The PDK used here is ASAP7 with modified .lib files: the timing, capacitance and power values were changed, while the .lef, .gds and wire RC files are unchanged. All results below are for the modified .lib, and differ from what the original PDK gives.

File: config.mk
export PLATFORM = asap7
export DESIGN_NAME = inst_fetch
export DESIGN_NICKNAME = d
export VERILOG_FILES = /design/src/rtl/inst_fetch.sv
export SDC_FILE = /design/constraint.sdc
export NUM_CORES = 1
export LEC_CHECK = 0
export BUFFER_PORTS_ARGS = -buffer_cell BUFx2_ASAP7_75t_R
export CORE_MARGIN = 1.2
export CORE_UTILIZATION = 53
export CORNER = TC
export CTS_BUF_LIST = BUFx2_ASAP7_75t_R
export DETAILED_ROUTE_END_ITERATION = 6
export PLACE_DENSITY = 0.79
export SKIP_LAST_GASP = 1
export SLEW_MARGIN = 5
export SYNTH_ARGS = -nofsm -noshare
export SYNTH_HDL_FRONTEND = slang
export SYNTH_SLANG_ARGS = --single-unit
export TC_NLDM_LIB_FILES = /design/modified/asap7sc7p5t_AO_RVT_TT_nldm_211120.lib /design/modified/asap7sc7p5t_INVBUF_RVT_TT_nldm_220122.lib /design/modified/asap7sc7p5t_OA_RVT_TT_nldm_211120.lib /design/modified/asap7sc7p5t_SIMPLE_RVT_TT_nldm_211120.lib /design/modified/asap7sc7p5t_SEQ_RVT_TT_nldm_220123.lib
File: constraint.sdc
# times in ps, capacitances in fF
create_clock -name clk -period 309 [get_ports clk]
set_clock_uncertainty 5 [all_clocks]
set_input_delay 15.45 -clock clk [delete_from_list [all_inputs] [get_ports clk]]
set_output_delay 15.45 -clock clk [all_outputs]
set_load 1 [all_outputs]
File: src/rtl/inst_fetch.sv
// ---------------------------------------------------------------------------
// inst_fetch
//
// Instruction fetch stage of the SCPU core. Holds the PC and issues one
// request at a time to instruction memory. Returned words go into a small
// FIFO, and the FIFO head is presented to decode. A taken branch from execute
// flushes the FIFO and kills any response that is still in flight.
//
// Optional feature (macro FETCH_PERF_EN):
//   When defined, two 32-bit saturating performance counters are added as
//   output ports. perf_fetch_cnt counts pushes. perf_drop_cnt counts
//   discarded responses.
//
// Ports:
//   clk            system clock, rising edge
//   rst_n          synchronous active-low reset
//   imem_req       fetch request valid
//   imem_addr      fetch address (always the PC register)
//   imem_gnt       memory accepts the request this cycle
//   imem_rvalid    read data valid
//   imem_rdata     instruction word from memory
//   inst_valid     FIFO head is valid
//   inst_ready     decode consumes the head this cycle
//   inst           head instruction (0 when empty)
//   inst_pc        PC of the head instruction (0 when empty)
//   opcode         inst[6:0] (0 when empty)
//   redirect_valid taken branch or jump from execute
//   redirect_pc    redirect target
//   perf_fetch_cnt pushes into the FIFO          (FETCH_PERF_EN only)
//   perf_drop_cnt  discarded memory responses    (FETCH_PERF_EN only)
// ---------------------------------------------------------------------------
module inst_fetch #(
  parameter int              XLEN       = 32,
  parameter logic [XLEN-1:0] RESET_PC   = '0,
  parameter int              FIFO_DEPTH = 2
) (
  input  logic            clk,
  input  logic            rst_n,
  output logic            imem_req,
  output logic [XLEN-1:0] imem_addr,
  input  logic            imem_gnt,
  input  logic            imem_rvalid,
  input  logic [XLEN-1:0] imem_rdata,
  output logic            inst_valid,
  input  logic            inst_ready,
  output logic [XLEN-1:0] inst,
  output logic [XLEN-1:0] inst_pc,
  output logic [6:0]      opcode,
  input  logic            redirect_valid,
  input  logic [XLEN-1:0] redirect_pc
`ifdef FETCH_PERF_EN
  ,
  output logic [31:0]     perf_fetch_cnt,
  output logic [31:0]     perf_drop_cnt
`endif
);

  localparam int PTR_W = $clog2(FIFO_DEPTH);
  localparam int CNT_W = $clog2(FIFO_DEPTH + 1);
  localparam logic [CNT_W-1:0] DEPTH_C = CNT_W'(FIFO_DEPTH);

  // IDLE may issue. WAIT expects a live response.
  // DROP expects a response that must be thrown away.
  localparam logic [1:0] ST_IDLE = 2'd0;
  localparam logic [1:0] ST_WAIT = 2'd1;
  localparam logic [1:0] ST_DROP = 2'd2;

  logic [1:0]      r_state;
  logic [XLEN-1:0] r_pc;
  logic [XLEN-1:0] r_reqPc;

  logic [XLEN-1:0] r_fifoInst [FIFO_DEPTH];
  logic [XLEN-1:0] r_fifoPc   [FIFO_DEPTH];
  logic [PTR_W-1:0] r_wrPtr;
  logic [PTR_W-1:0] r_rdPtr;
  logic [CNT_W-1:0] r_count;

  logic            w_instValid;
  logic            w_issue;
  logic            w_push;
  logic            w_pop;
  logic [XLEN-1:0] w_redirPc;
  logic [XLEN-1:0] w_headInst;

  // Masking with ~3 keeps every bit of redirect_pc in use. Misaligned
  // targets are forced onto a word boundary.
  assign w_redirPc   = redirect_pc & ~XLEN'(3);

  assign w_instValid = (r_count != '0);

  // Redirect suppresses the request. This prevents a grant from racing
  // with the PC update in the same cycle.
  assign imem_req    = (r_state == ST_IDLE) && (r_count < DEPTH_C) && !redirect_valid;
  assign imem_addr   = r_pc;
  assign w_issue     = imem_req && imem_gnt;

  // A redirect blocks both push and pop. The FIFO is flushed instead.
  assign w_push      = (r_state == ST_WAIT) && imem_rvalid && !redirect_valid;
  assign w_pop       = w_instValid && inst_ready && !redirect_valid;

  assign w_headInst  = w_instValid ? r_fifoInst[r_rdPtr] : '0;
  assign inst_valid  = w_instValid;
  assign inst        = w_headInst;
  assign inst_pc     = w_instValid ? r_fifoPc[r_rdPtr] : '0;
  assign opcode      = w_headInst[6:0];

  // PC and request state. A redirect overrides everything else. If a
  // response lands in the same cycle as the redirect, that response is the
  // one being killed, so there is nothing left to wait for and the stage
  // returns to IDLE.
  always_ff @(posedge clk) begin
    if (!rst_n) begin
      r_state <= ST_IDLE;
      r_pc    <= RESET_PC;
      r_reqPc <= '0;
    end else if (redirect_valid) begin
      r_pc <= w_redirPc;
      case (r_state)
        ST_WAIT: r_state <= imem_rvalid ? ST_IDLE : ST_DROP;
        ST_DROP: r_state <= imem_rvalid ? ST_IDLE : ST_DROP;
        default: r_state <= ST_IDLE;
      endcase
    end else begin
      case (r_state)
        ST_IDLE: begin
          if (w_issue) begin
            r_reqPc <= r_pc;
            r_pc    <= r_pc + XLEN'(4);
            r_state <= ST_WAIT;
          end
        end
        ST_WAIT: begin
          if (imem_rvalid) r_state <= ST_IDLE;
        end
        ST_DROP: begin
          if (imem_rvalid) r_state <= ST_IDLE;
        end
        default: r_state <= ST_IDLE;
      endcase
    end
  end

  // FIFO bookkeeping. Pointers wrap naturally because the depth is a
  // power of two.
  always_ff @(posedge clk) begin
    if (!rst_n || redirect_valid) begin
      r_wrPtr <= '0;
      r_rdPtr <= '0;
      r_count <= '0;
    end else begin
      if (w_push) r_wrPtr <= r_wrPtr + PTR_W'(1);
      if (w_pop)  r_rdPtr <= r_rdPtr + PTR_W'(1);
      if (w_push && !w_pop) begin
        r_count <= r_count + CNT_W'(1);
      end else if (!w_push && w_pop) begin
        r_count <= r_count - CNT_W'(1);
      end
    end
  end

  // FIFO storage needs no reset. Entries are only visible while counted.
  always_ff @(posedge clk) begin
    if (w_push) begin
      r_fifoInst[r_wrPtr] <= imem_rdata;
      r_fifoPc[r_wrPtr]   <= r_reqPc;
    end
  end

`ifdef FETCH_PERF_EN
  logic        w_discard;
  logic [31:0] r_perfFetch;
  logic [31:0] r_perfDrop;

  assign w_discard = imem_rvalid &&
                     ((r_state == ST_DROP) || ((r_state == ST_WAIT) && redirect_valid));

  // Both counters stick at all-ones rather than wrapping.
  always_ff @(posedge clk) begin
    if (!rst_n) begin
      r_perfFetch <= '0;
      r_perfDrop  <= '0;
    end else begin
      if (w_push && (r_perfFetch != '1))   r_perfFetch <= r_perfFetch + 32'd1;
      if (w_discard && (r_perfDrop != '1)) r_perfDrop  <= r_perfDrop + 32'd1;
    end
  end

  assign perf_fetch_cnt = r_perfFetch;
  assign perf_drop_cnt  = r_perfDrop;
`endif

endmodule

File: asap7_excerpts/config.mk
# Excerpt of asap7/config.mk
# A value set with ?= is a default, which the design's own settings replace.
export DONT_USE_CELLS          = *x1p*_ASAP7* *xp*_ASAP7*
export DONT_USE_CELLS          += SDF* ICG*
export PLACE_DENSITY ?= 0.60
export MIN_ROUTING_LAYER       ?= M2
export MIN_CLK_ROUTING_LAYER   ?= M4
export MAX_ROUTING_LAYER       ?= M7
File: asap7_excerpts/tech.lef
# Excerpt of asap7/lef/asap7_tech_1x_201209.lef
LAYER M2
  TYPE ROUTING ;
  DIRECTION HORIZONTAL ;
  WIDTH 0.018 ;
  PITCH 0.045 0.036 ;
END M2
LAYER M3
  TYPE ROUTING ;
  DIRECTION VERTICAL ;
  PITCH 0.036 ;
  WIDTH 0.018 ;
END M3
LAYER M4
  TYPE ROUTING ;
  DIRECTION HORIZONTAL ;
  PITCH 0.048 ;
  WIDTH 0.024 ;
END M4
LAYER M5
  TYPE ROUTING ;
  DIRECTION VERTICAL ;
  PITCH 0.048 ;
  WIDTH 0.024 ;
END M5
LAYER M6
  TYPE ROUTING ;
  DIRECTION HORIZONTAL ;
  PITCH 0.064 ;
  WIDTH 0.032 ;
END M6
LAYER M7
  TYPE ROUTING ;
  DIRECTION VERTICAL ;
  PITCH 0.064 ;
  WIDTH 0.032 ;
  TYPE ROUTING ;
  DIRECTION VERTICAL ;
END M7
# Excerpt of asap7/lef/asap7sc7p5t_28_R_1x_220121a.lef
SITE asap7sc7p5t
  CLASS CORE ;
  SIZE 0.054 BY 0.270 ;
END asap7sc7p5t
File: asap7_excerpts/setRC.tcl
# Excerpt of asap7/setRC.tcl
# kohm/um and fF/um, for estimates until the routed wires are extracted.
set_layer_rc -layer M2 -resistance 4.62311E-02 -capacitance 1.84542E-01
set_layer_rc -layer M3 -resistance 3.63251E-02 -capacitance 1.53955E-01
set_layer_rc -layer M4 -resistance 2.03083E-02 -capacitance 1.89434E-01
set_layer_rc -layer M5 -resistance 1.93005E-02 -capacitance 1.71593E-01
set_layer_rc -layer M6 -resistance 1.18619E-02 -capacitance 1.76146E-01
set_layer_rc -layer M7 -resistance 1.25311E-02 -capacitance 1.47030E-01
set_wire_rc -signal -resistance 3.23151E-02 -capacitance 1.73323E-01
set_wire_rc -clock -resistance 5.13971E-02 -capacitance 1.44549E-01
File: asap7_excerpts/modified/cells.lib
/* Modified .lib (not the original ASAP7 values) */
/* Excerpt of the modified library that the flow read. Cells: for some kinds of gate, the type with
   the most total area after synthesis. Some cells of the worst setup path after layout are
   included. Some of that path's arcs have their delay table, with only the index points near the
   path's slews and loads. Of an arc's conditions, only those that set its delay on the path are
   kept. Further tables are examples, with their first few index points only. All files have the
   units and conditions of the first. Other cells, attributes and tables are omitted. */
/* /design/modified/asap7sc7p5t_AO_RVT_TT_nldm_211120.lib (modified) */
library (asap7sc7p5t_AO_RVT_TT_nldm_211120) {
  delay_model : table_lookup;
  capacitive_load_unit (1,ff);
  leakage_power_unit : "1pW";
  time_unit : "1ps";
  voltage_unit : "1V";
  input_threshold_pct_fall : 50;
  input_threshold_pct_rise : 50;
  nom_voltage : 0.7;
  output_threshold_pct_fall : 50;
  output_threshold_pct_rise : 50;
  slew_lower_threshold_pct_fall : 10;
  slew_lower_threshold_pct_rise : 10;
  slew_upper_threshold_pct_fall : 90;
  slew_upper_threshold_pct_rise : 90;
  lu_table_template (delay_template_7x7_x1) {
    variable_1 : input_net_transition;
    variable_2 : total_output_net_capacitance;
  }
  cell (AO21x1_ASAP7_75t_R) {
    area : 0.08748;
    leakage_power () {
      value : 245.093;
    }
    pin (Y) {
      direction : output;
      function : "(A1 * A2) + (B)";
      max_capacitance : 46.08;
    }
    pin (A1) {
      direction : input;
      capacitance : 0.544905;
    }
    pin (A2) {
      direction : input;
      capacitance : 0.55862;
    }
    pin (B) {
      direction : input;
      capacitance : 0.559322;
    }
  }
  cell (AO222x2_ASAP7_75t_R) {
    area : 0.17496;
    pin (Y) {
      direction : output;
      function : "(A1 * A2) + (B1 * B2) + (C1 * C2)";
      max_capacitance : 92.16;
      timing () {
        related_pin : "B1";
        timing_sense : positive_unate;
        timing_type : combinational;
        when : "(A1 * !A2 * B2 * !C1 * !C2)";
        cell_rise (delay_template_7x7_x1) {
          index_1 ("20, 40, 80");
          index_2 ("1.44, 2.88, 5.76");
          values ( \
            "26.8034, 30.3386, 36.291", \
            "32.3673, 35.7776, 41.7442", \
            "40.383, 44.0295, 50.1278" \
          );
        }
      }
    }
    pin (A1) {
      direction : input;
      capacitance : 0.537;
    }
    pin (A2) {
      direction : input;
      capacitance : 0.504373;
    }
    pin (B1) {
      direction : input;
      capacitance : 0.53351;
    }
    pin (B2) {
      direction : input;
      capacitance : 0.489065;
    }
    pin (C1) {
      direction : input;
      capacitance : 0.577361;
    }
    pin (C2) {
      direction : input;
      capacitance : 0.534871;
    }
  }
}
/* /design/modified/asap7sc7p5t_INVBUF_RVT_TT_nldm_220122.lib (modified) */
library (asap7sc7p5t_INVBUF_RVT_TT_nldm_211120) {
  lu_table_template (delay_template_7x7_x1) {
    variable_1 : input_net_transition;
    variable_2 : total_output_net_capacitance;
  }
  power_lut_template (power_template_7x7_x1) {
    variable_1 : input_transition_time;
    variable_2 : total_output_net_capacitance;
  }
  cell (BUFx2_ASAP7_75t_R) {
    area : 0.0729;
    leakage_power () {
      value : 181.447;
    }
    pin (Y) {
      direction : output;
      function : "A";
      max_capacitance : 92.16;
      internal_power () {
        related_pin : "A";
        rise_power (power_template_7x7_x1) {
          index_1 ("5, 10, 20");
          index_2 ("1.44, 2.88, 5.76");
          values ( \
            "0.182483, 0.191209, 0.199089", \
            "0.178655, 0.186657, 0.195581", \
            "0.170689, 0.175797, 0.181527" \
          );
        }
      }
    }
    pin (A) {
      direction : input;
      capacitance : 0.464823;
    }
  }
  cell (BUFx3_ASAP7_75t_R) {
    area : 0.08748;
    pin (Y) {
      direction : output;
      function : "A";
      max_capacitance : 92.16;
      timing () {
        related_pin : "A";
        timing_sense : positive_unate;
        timing_type : combinational;
        cell_fall (delay_template_7x7_x1) {
          index_1 ("20, 40, 80, 160");
          index_2 ("2.88, 5.76, 11.52");
          values ( \
            "22.0551, 25.4552, 31.3733", \
            "27.8074, 31.3203, 37.4149", \
            "35.7699, 39.4877, 45.7908", \
            "46.7503, 50.7765, 57.323" \
          );
        }
      }
    }
    pin (A) {
      direction : input;
      capacitance : 0.547743;
    }
  }
  cell (INVx1_ASAP7_75t_R) {
    area : 0.04374;
    leakage_power () {
      value : 84.412;
    }
    pin (Y) {
      direction : output;
      function : "!A";
      max_capacitance : 46.08;
      timing () {
        related_pin : "A";
        timing_sense : negative_unate;
        timing_type : combinational;
        cell_rise (delay_template_7x7_x1) {
          index_1 ("5, 10");
          index_2 ("0.72, 1.44, 2.88");
          values ( \
            "8.15044, 11.6127, 18.3791", \
            "10.2652, 13.7068, 20.4292" \
          );
        }
      }
    }
    pin (A) {
      direction : input;
      capacitance : 0.557935;
    }
  }
}
/* /design/modified/asap7sc7p5t_OA_RVT_TT_nldm_211120.lib (modified) */
library (asap7sc7p5t_OA_RVT_TT_nldm_211120) {
  lu_table_template (delay_template_7x7_x1) {
    variable_1 : input_net_transition;
    variable_2 : total_output_net_capacitance;
  }
  power_lut_template (power_template_7x7_x1) {
    variable_1 : input_transition_time;
    variable_2 : total_output_net_capacitance;
  }
  cell (OA21x2_ASAP7_75t_R) {
    area : 0.10206;
    leakage_power () {
      value : 257.842;
    }
    pin (Y) {
      direction : output;
      function : "(A1 * B) + (A2 * B)";
      max_capacitance : 92.16;
      timing () {
        related_pin : "A2";
        timing_sense : positive_unate;
        timing_type : combinational;
        cell_rise (delay_template_7x7_x1) {
          index_1 ("5, 10, 20");
          index_2 ("1.44, 2.88");
          values ( \
            "21.5131, 25.3694", \
            "23.0568, 26.9143", \
            "26.3356, 30.2283" \
          );
        }
      }
      internal_power () {
        related_pin : "B";
        when : "(!A1 * A2)";
        rise_power (power_template_7x7_x1) {
          index_1 ("5, 10");
          index_2 ("1.44, 2.88, 5.76");
          values ( \
            "0.226554, 0.237502, 0.24861", \
            "0.221724, 0.232342, 0.243734" \
          );
        }
      }
    }
    pin (A1) {
      direction : input;
      capacitance : 0.482575;
    }
    pin (A2) {
      direction : input;
      capacitance : 0.508855;
    }
    pin (B) {
      direction : input;
      capacitance : 0.498209;
    }
  }
}
/* /design/modified/asap7sc7p5t_SIMPLE_RVT_TT_nldm_211120.lib (modified) */
library (asap7sc7p5t_SIMPLE_RVT_TT_nldm_211120) {
  lu_table_template (delay_template_7x7_x1) {
    variable_1 : input_net_transition;
    variable_2 : total_output_net_capacitance;
  }
  cell (AND2x2_ASAP7_75t_R) {
    area : 0.08748;
    leakage_power () {
      value : 208.203;
    }
    pin (Y) {
      direction : output;
      function : "(A * B)";
      max_capacitance : 92.16;
      timing () {
        related_pin : "A";
        timing_sense : positive_unate;
        timing_type : combinational;
        cell_rise (delay_template_7x7_x1) {
          index_1 ("5, 10, 20");
          index_2 ("1.44, 2.88, 5.76");
          values ( \
            "18.8367, 22.3102, 28.3451", \
            "20.0109, 23.4739, 29.532", \
            "22.2488, 25.7058, 31.7484" \
          );
        }
      }
    }
    pin (A) {
      direction : input;
      capacitance : 0.449493;
    }
    pin (B) {
      direction : input;
      capacitance : 0.489479;
    }
  }
  cell (NAND2x1_ASAP7_75t_R) {
    area : 0.08748;
    leakage_power () {
      value : 119.519;
    }
    pin (Y) {
      direction : output;
      function : "(!A) + (!B)";
      max_capacitance : 46.08;
      timing () {
        related_pin : "A";
        timing_sense : negative_unate;
        timing_type : combinational;
        cell_rise (delay_template_7x7_x1) {
          index_1 ("5, 10");
          index_2 ("0.72, 1.44, 2.88");
          values ( \
            "9.96202, 12.8076, 18.3579", \
            "11.6088, 14.5478, 20.0796" \
          );
        }
      }
    }
    pin (A) {
      direction : input;
      capacitance : 1.0595;
    }
    pin (B) {
      direction : input;
      capacitance : 1.05965;
    }
  }
  cell (NOR2x1_ASAP7_75t_R) {
    area : 0.08748;
    leakage_power () {
      value : 170.691;
    }
    pin (Y) {
      direction : output;
      function : "(!A * !B)";
      max_capacitance : 46.08;
      timing () {
        related_pin : "A";
        timing_sense : negative_unate;
        timing_type : combinational;
        cell_rise (delay_template_7x7_x1) {
          index_1 ("10, 20, 40, 80");
          index_2 ("2.88, 5.76");
          values ( \
            "19.2202, 30.2433", \
            "21.9635, 33.0142", \
            "26.8039, 38.3225", \
            "33.7786, 47.3902" \
          );
        }
      }
    }
    pin (A) {
      direction : input;
      capacitance : 0.801088;
    }
    pin (B) {
      direction : input;
      capacitance : 0.813744;
    }
  }
  cell (OR3x1_ASAP7_75t_R) {
    area : 0.08748;
    leakage_power () {
      value : 177.816;
    }
    pin (Y) {
      direction : output;
      function : "(A) + (B) + (C)";
      max_capacitance : 46.08;
    }
    pin (A) {
      direction : input;
      capacitance : 0.473207;
    }
    pin (B) {
      direction : input;
      capacitance : 0.44245;
    }
    pin (C) {
      direction : input;
      capacitance : 0.442678;
    }
  }
  cell (OR5x1_ASAP7_75t_R) {
    area : 0.11664;
    pin (Y) {
      direction : output;
      function : "(A) + (B) + (C) + (D) + (E)";
      max_capacitance : 46.08;
      timing () {
        related_pin : "E";
        timing_sense : positive_unate;
        timing_type : combinational;
        cell_fall (delay_template_7x7_x1) {
          index_1 ("10, 20, 40");
          index_2 ("0.72, 1.44");
          values ( \
            "52.579, 57.6876", \
            "54.7087, 59.8232", \
            "58.3593, 63.4893" \
          );
        }
      }
    }
    pin (A) {
      direction : input;
      capacitance : 0.413329;
    }
    pin (B) {
      direction : input;
      capacitance : 0.375734;
    }
    pin (C) {
      direction : input;
      capacitance : 0.374405;
    }
    pin (D) {
      direction : input;
      capacitance : 0.374909;
    }
    pin (E) {
      direction : input;
      capacitance : 0.404755;
    }
  }
  cell (TIELOx1_ASAP7_75t_R) {
    area : 0.04374;
    leakage_power () {
      value : 2.36749;
    }
    pin (L) {
      direction : output;
      function : "0";
    }
  }
  cell (XNOR2x2_ASAP7_75t_R) {
    area : 0.16038;
    leakage_power () {
      value : 482.535;
    }
    pin (Y) {
      direction : output;
      function : "(A * B) + (!A * !B)";
      max_capacitance : 92.16;
      timing () {
        related_pin : "A";
        timing_sense : positive_unate;
        timing_type : combinational;
        when : "B";
        cell_rise (delay_template_7x7_x1) {
          index_1 ("5, 10, 20");
          index_2 ("1.44, 2.88");
          values ( \
            "28.377, 33.166", \
            "29.8732, 34.6616", \
            "32.7864, 37.559" \
          );
        }
      }
    }
    pin (A) {
      direction : input;
      capacitance : 0.972655;
    }
    pin (B) {
      direction : input;
      capacitance : 0.940348;
    }
  }
}
/* /design/modified/asap7sc7p5t_SEQ_RVT_TT_nldm_220123.lib (modified) */
library (asap7sc7p5t_SEQ_RVT_TT_nldm_220123) {
  lu_table_template (delay_template_7x7) {
    variable_1 : input_net_transition;
    variable_2 : total_output_net_capacitance;
  }
  power_lut_template (passive_power_template_7x1) {
    variable_1 : input_transition_time;
  }
  cell (DFFHQNx1_ASAP7_75t_R) {
    area : 0.2916;
    leakage_power () {
      value : 353.795;
    }
    pin (QN) {
      direction : output;
      function : "IQN";
      max_capacitance : 46.08;
      timing () {
        related_pin : "CLK";
        timing_sense : non_unate;
        timing_type : rising_edge;
        cell_fall (delay_template_7x7) {
          index_1 ("20, 40");
          index_2 ("0.72, 1.44, 2.88");
          values ( \
            "58.4718, 64.5417, 74.187", \
            "65.0114, 71.0719, 80.7152" \
          );
        }
      }
    }
    pin (CLK) {
      direction : input;
      capacitance : 0.34181;
      internal_power () {
        when : "(!D * !QN)";
        fall_power (passive_power_template_7x1) {
          index_1 ("5, 10");
          values ( \
            "1.00995, 1.00391" \
          );
        }
      }
    }
    pin (D) {
      direction : input;
      capacitance : 0.402352;
    }
    ff (IQN,IQNN) {
      clocked_on : "CLK";
      next_state : "!D";
    }
  }
}
(results with the modified .lib)
[Yosys cells after proc, flatten, opt, wreduce, memory -nomap -nowiden]
Memory sizes are Yosys's and may differ from the RTL's. A register that Yosys moved wholly into a read port is not among the register bits.
Index checks and enable logic that the tools add are counted.
Word-level totals
  register bits: 70
  latch bits: 0
  RAM bits: 128
  bits in read-only memories: 0
  input bits: 70
  output and inout bits: 105
  word-level logic and storage cells: 65
  memories kept: 2
Cells by class
  add/sub/neg operators: 5
  multipliers: 0
  divide/modulo/power cells: 0
  magnitude comparators: 1
  eq/ne operators: 4
  shifts and indexed selects: 0
  muxes and demuxes: 19
  bitwise gates (word level): 2
  reduce and logical (&&, ||, !) cells: 25
Memory list
  r_fifoInst: words 2, width 32, read ports 1, clocked after memory_dff 1, wr ports 1, RTL line 72  | logic [XLEN-1:0] r_fifoInst [FIFO_DEPTH];
  r_fifoPc: words 2, width 32, read ports 1, clocked after memory_dff 1, wr ports 1, RTL line 73  | logic [XLEN-1:0] r_fifoPc [FIFO_DEPTH];
Operators by type and width (number)
  $mux 32: 5
  $add 32x3->32 const B: 1
  $mux 2: 7
  $logic_and 1x1->1: 9
  $reduce_bool 2->1: 4
  $mux 1: 6
  $reduce_and 2->1: 3
  $logic_not 1->1: 4
  $pmux 2 s2: 1
  $reduce_or 2->1: 2
  $ne 3x1->1 const B: 1
  $ne 3x3->1 const B: 1
  $reduce_and 3->1: 1
  $add 1x1->1 const B: 2
  $add 2x1->2 const B: 1
  $eq 2x1->1 const B: 1
  $eq 2x2->1 const B: 1
  $logic_not 2->1: 1
  $lt 2x2->1 const B: 1
  $not 1->1: 2
  $sub 2x1->2 const B: 1
  $logic_or 1x1->1: 1

[Longest topological paths before layout]
  depth in word-level cells: 7
  mapped depth: 8
  mapped depth without buffers: 5

[Least setup slack after synthesis]
No wires, ideal clock.
  path kind: flip-flop to flip-flop
  start point: register r_pc[5] (netlist: imem_addr[5])
  end point: register r_pc[31] (netlist: imem_addr[31])
  library setup time: 6.5 ps
  arrival: 317.5 ps
  required time: 297.5 ps
  path slack: -20.1 ps
  cell stages (with the launch flop): 8
  path buffers: 2
  period minus slack after synthesis: 329.1 ps
  path through: DFFHQNx1 OR5x1 BUFx3 OR4x1 BUFx3 OR4x1 OA211x2 OA21x2
Between the ends
  longest elaborated chain between the ends: 4
RTL lines
  start: declaration: RTL line 69  | logic [XLEN-1:0] r_pc;
  start signal: assignment: RTL line 117  | r_pc <= w_redirPc;
  start signal: assignment: RTL line 128  | r_pc <= r_pc + XLEN'(4);
  $add 32x3->32: RTL line 128
  $mux 32: RTL line 126  | if (w_issue) begin
  $mux 32: RTL line 124  | case (r_state)
  $mux 32: RTL line 116  | end else if (redirect_valid) begin
Every way passes these cells. The select of a mux whose other input is x is not followed.
A chain may end at the register's enable or synchronous reset.

[Final worst setup path]
  start point: register r_pc[12] (netlist: imem_addr[12])
  end point: register r_pc[30] (netlist: imem_addr[30])
The elaborated chain is that of the path after synthesis.

[Cells and area after synthesis, for the excerpt's cell types]
Cells by type
  DFFHQNx1: number 191, area of all instances 55.696 um^2
  BUFx2: number 181, area of all instances 13.195 um^2
  OA21x2: number 115, area of all instances 11.737 um^2
  NAND2x1: number 123, area of all instances 10.760 um^2
  AO21x1: number 70, area of all instances 6.124 um^2
  INVx1: number 139, area of all instances 6.080 um^2
  NOR2x1: number 52, area of all instances 4.549 um^2
  AND2x2: number 45, area of all instances 3.937 um^2
  OR3x1: number 41, area of all instances 3.587 um^2
  OR5x1: number 6, area of all instances 0.700 um^2
  XNOR2x2: number 3, area of all instances 0.481 um^2
  AO222x2: number 2, area of all instances 0.350 um^2
  BUFx3: number 2, area of all instances 0.175 um^2
  TIELOx1: number 1, area of all instances 0.044 um^2
  types not in the excerpt (14): number 169, area of all instances 19.421 um^2
  total: number 1140, area of all instances 136.833 um^2

[Worst setup path after layout, arc by arc]
Extracted parasitics: loads include the wires, and delays are computed at the effective capacitance, not at the whole load.
Start of the path
  path kind: flip-flop to flip-flop
  clock arrival at the launching flip-flop: 72.7 ps
Arc by arc
  DFFHQNx1: pins CLK->QN, transitions rise->fall, wire delay to the input 0.0 ps, input transition 37.4 ps, fanout 2, output load 1.09 fF, cell delay 67.3 ps
  OR5x1: pins E->Y, transitions fall->fall, wire delay to the input 0.1 ps, input transition 25.2 ps, fanout 2, output load 1.20 fF, cell delay 59.1 ps
  OR4x1: pins D->Y, transitions fall->fall, wire delay to the input 0.1 ps, input transition 22.3 ps, fanout 4, output load 3.98 fF, cell delay 61.6 ps
  BUFx3: pins A->Y, transitions fall->fall, wire delay to the input 0.9 ps, input transition 43.3 ps, fanout 10, output load 7.59 fF, cell delay 33.5 ps
  NOR2x1: pins A->Y, transitions fall->rise, wire delay to the input 0.8 ps, input transition 21.5 ps, fanout 4, output load 3.04 fF, cell delay 22.8 ps
  AO222x2: pins B1->Y, transitions rise->rise, wire delay to the input 0.2 ps, input transition 31.7 ps, fanout 1, output load 0.57 fF, cell delay 28.0 ps
  OA21x2: pins A2->Y, transitions rise->rise, wire delay to the input 0.0 ps, input transition 10.1 ps, fanout 1, output load 0.45 fF, cell delay 20.4 ps
At the end point
  arrival: 367.5 ps
  required time: 365.5 ps
  path slack: -2.1 ps

(results with the modified .lib)
==> results.sh <==
export IMPL_status="finished with violations"
export IMPL_violations="negative setup slack"
export IMPL_finalCritPeriodShare=1.01
export IMPL_crit_required_ps=365
export IMPL_syn_area_per_cell_um2=0.120
export IMPL_min_delay_start="imem_rvalid"
export IMPL_clock_root_buffer="BUFx2"
export IMPL_synth_cell_types=28
export IMPL_design_area_um2=168
export IMPL_start_util=0.547
export IMPL_cts_path_max_buffers=2
export IMPL_grt_max_degree=64
export IMPL_routed_wirelength_mm=3.07
export IMPL_die_w_um=18.5
export IMPL_nets=1533
export IMPL_gp_congestion=0.511
export IMPL_internal_power_w=0.00192
export IMPL_m2_length_mm=1.12
export IMPL_cp_start_kind="flip-flop"
export IMPL_drc=0
export IMPL_cts_inserted_buffers=17
export IMPL_std_cell_rows=58
export IMPL_ys_seq_area_frac=0.407
export IMPL_grt_pass1_vias=9684
export IMPL_drtIter0Drc=229
export IMPL_synth_seq_cells=191
export IMPL_wl_m3_mm=1.50
export IMPL_reg2reg_slack_ps=-2
export IMPL_seqPwrFrac=0.686
export IMPL_setup_viol=4
export IMPL_hp_class="primary input to flip-flop"
export IMPL_path_clk_slew_ps=38
export IMPL_ant_nets=0
export IMPL_dp_hpwl_mm=1.85
export IMPL_cap_violations=0
export IMPL_grt_overflow=0
export IMPL_reg2reg_from="imem_addr[12]"
export IMPL_vias=10900
export IMPL_crit_type="flip-flop to flip-flop"
export IMPL_post_route_min_period_ps=311
export IMPL_htree_levels=4
export IMPL_holdPathStages=6
export IMPL_setup_tns_ps=-3.20
export IMPL_dr_pass1_iters=3
export IMPL_synth_cells=1140
export IMPL_p_per_area_nw_per_um2=13800
export IMPL_grt_usage=0.100
export IMPL_reg2reg_depth=6
export IMPL_pwr_share_clk=0.125
export IMPL_ios=175
export IMPL_clock_latency_ps=73
export IMPL_synth_warnings=1
export IMPL_vdd_drop_max_uv=6650
export IMPL_power_share_switching=0.176
export IMPL_max_slew_margin_rel=0.697
export IMPL_register_area_um2=55.7
export IMPL_syn_to_final_growth_pct=23.0
export IMPL_dieHeight_um=18.5
export IMPL_cp_arrival_ps=368
export IMPL_routedWlPerCell_um=1.93
export IMPL_multi_input_area_um2=62.2
export IMPL_hold_end="r_state[0]"
export IMPL_end_kind="flip-flop"
export IMPL_finalHoldViolations=0
export IMPL_p_leak_nw=245
export IMPL_grt_pass1_wl_mm=4.61
export IMPL_worstMarginPinSlew_ps=96.9
export IMPL_fmax_ghz=3.21
export IMPL_layout_drive_gt1_share=0.533
export IMPL_path_max_fanout=10
export IMPL_n_fill_cell=1132
export IMPL_syn_area_um2=137
export IMPL_r2r_end="imem_addr[30]"
export IMPL_n_antenna_cell=0
export IMPL_coreArea_um2=250
export IMPL_port_buffers=168
export IMPL_setup_slack_ps=-2.07
export IMPL_placedInstanceArea_um2=145
export IMPL_cts_tree="built"
export IMPL_clock_sinks=191
export IMPL_slew_viol_final=0
export IMPL_combPwrFrac=0.189
export IMPL_wl_m4_um=374
export IMPL_viasPerCell=6.87
export IMPL_dieArea_um2=341
export IMPL_grt_setup_unrepaired="true"
export IMPL_power_switching_w=0.000410
-- synthesized netlist by cell type (all sizes together) --
cell type / count / area (µm²)
NOR2: 52 / 4.55
AND2: 45 / 3.94
OR4: 15 / 1.53
AO32: 19 / 2.22
OA211: 91 / 10.6
TIELO: 1 / 0.0437
OA21: 115 / 11.7
AND5: 4 / 0.467
OR5: 6 / 0.700
INV: 139 / 6.08
BUF: 183 / 13.4
OR3: 41 / 3.59
AND3: 11 / 0.962
OA31: 3 / 0.656
AO21: 70 / 6.12
AO221: 1 / 0.146
AOI21: 10 / 1.17
OAI21: 2 / 0.233
AND4: 4 / 0.408
OAI22: 1 / 0.146
AO22: 2 / 0.262
AOI211: 1 / 0.175
OR2: 5 / 0.437
NAND2: 123 / 10.8
AO222: 2 / 0.350
DFFHQN: 191 / 55.7
XNOR2: 3 / 0.481
-- layer usage --
layer | vias up | part of all wire | GRT usage
M1 | 4330 | - | -
M2 | 5714 | 0.37 | 0.238
M3 | 808 | 0.49 | 0.201
M4 | 72 | 0.12 | 0.0308
M5 | 0 | 0.021 | 0.0190
M6 | 0 | 0 | 0
M7 | - | 0 | 0
-- stage by stage --
step | hold slack (ps) | instances | utilization | total power (W) | setup WS, ps
final | 4.64 | 1591 | 0.672 | 0.00233 | -2.07
after global routing | 0.304 | 1591 | 0.672 | 0.00237 | -11.0
after CTS | 0.471 | 1557 | 0.654 | 0.00231 | -1.66
after detailed placement | 30.7 | 1300 | 0.578 | 0.00200 | 0.958
after global placement | 30.5 | 1300 | 0.578 | 0.00200 | 3.49
after floorplan | 14.4 | 1143 | - | 0.00195 | -19.5
-- area by class of cell --
type / count / share of cell area
Multi-Input combinational cell: 626 / 0.369
Sequential cell: 191 / 0.331
Timing Repair Buffer: 484 / 0.228
Inverter: 139 / 0.0361
Tap cell: 116 / 0.0201
Clock buffer: 19 / 0.00823
Clock inverter: 12 / 0.00589
Tie cell: 4 / 0.00104
-- sequential cells by signal, summed over array words and instances (netlist names), named ones only --
name / flops
imem_addr: 30
r_count: 2
r_fifoInst: 64
r_fifoPc: 60
r_rdPtr: 1
r_reqPc: 30
r_state: 2
r_wrPtr: 1
-- worst max-delay path, cell delays in order (launching register included) --
cell      delay [ps]
DFFHQNx1          67
OR5x1             59
OR4x1             62
BUFx3             34
NOR2x1            23
AO222x2           28
OA21x2            20
-- worst max-delay path by stage --
stage | startpoint | to | slack, ps
after floorplan | imem_addr[2] | imem_addr[31] | -20
after global placement | imem_addr[6] | imem_addr[30] | 3
after detailed placement | imem_addr[6] | imem_addr[30] | 1
after CTS | imem_addr[4] | imem_addr[19] | -2
after global routing | imem_addr[6] | imem_addr[20] | -11
final | imem_addr[12] | imem_addr[30] | -2
-- timing repair --
| action | 4_1_cts | 5_1_grt |
|---|---|---|
| pin swaps | 0 | 19 |
| cloned | 0 | 8 |
| setup buffers | 0 | 12 |
| endpoints found under the setup margin | 71 | 81 |
| hold endpoints to repair | 98 | 22 |
| resized for setup | 10 | 38 |
| hold buffers | 226 | 17 |
-- power by group through the flow --
stage / clock (W) / sequential, W / combinational, W
2_1_floorplan: 0 / 0.00165 / 0.000303
3_3_place_gp: 0 / 0.00165 / 0.000346
3_5_place_dp: 0 / 0.00165 / 0.000350
4_1_cts: 0.000290 / 0.00159 / 0.000426
5_1_grt: 0.000310 / 0.00160 / 0.000459
6_report: 0.000290 / 0.00160 / 0.000440
-- logic make-up (layout without fill, tap and decap cells) --
logic type	Yosys count	in the layout	synth area share
buffers and inverters	322	654	0.142
XOR/XNOR	3	3	0.00352
AND/OR/NAND/NOR	306	306	0.200
flip-flops	191	191	0.407
AO/OA/AOI/OAI	317	317	0.247
other	1	4	0.000320
-- placed cells by master (no fill, tap or decap), types with 45 or more instances in the layout --
master / netlist / layout
AND2x2: 45 / 45
AO21x1: 70 / 70
BUFx2: 181 / 427
BUFx3: 2 / 54
DFFHQNx1: 191 / 190
INVx1: 139 / 140
NAND2x1: 123 / 118
NOR2x1: 52 / 51
OA211x2: 91 / 91
OA21x2: 115 / 115
No activity file was read; power rests on OpenSTA's default activity.
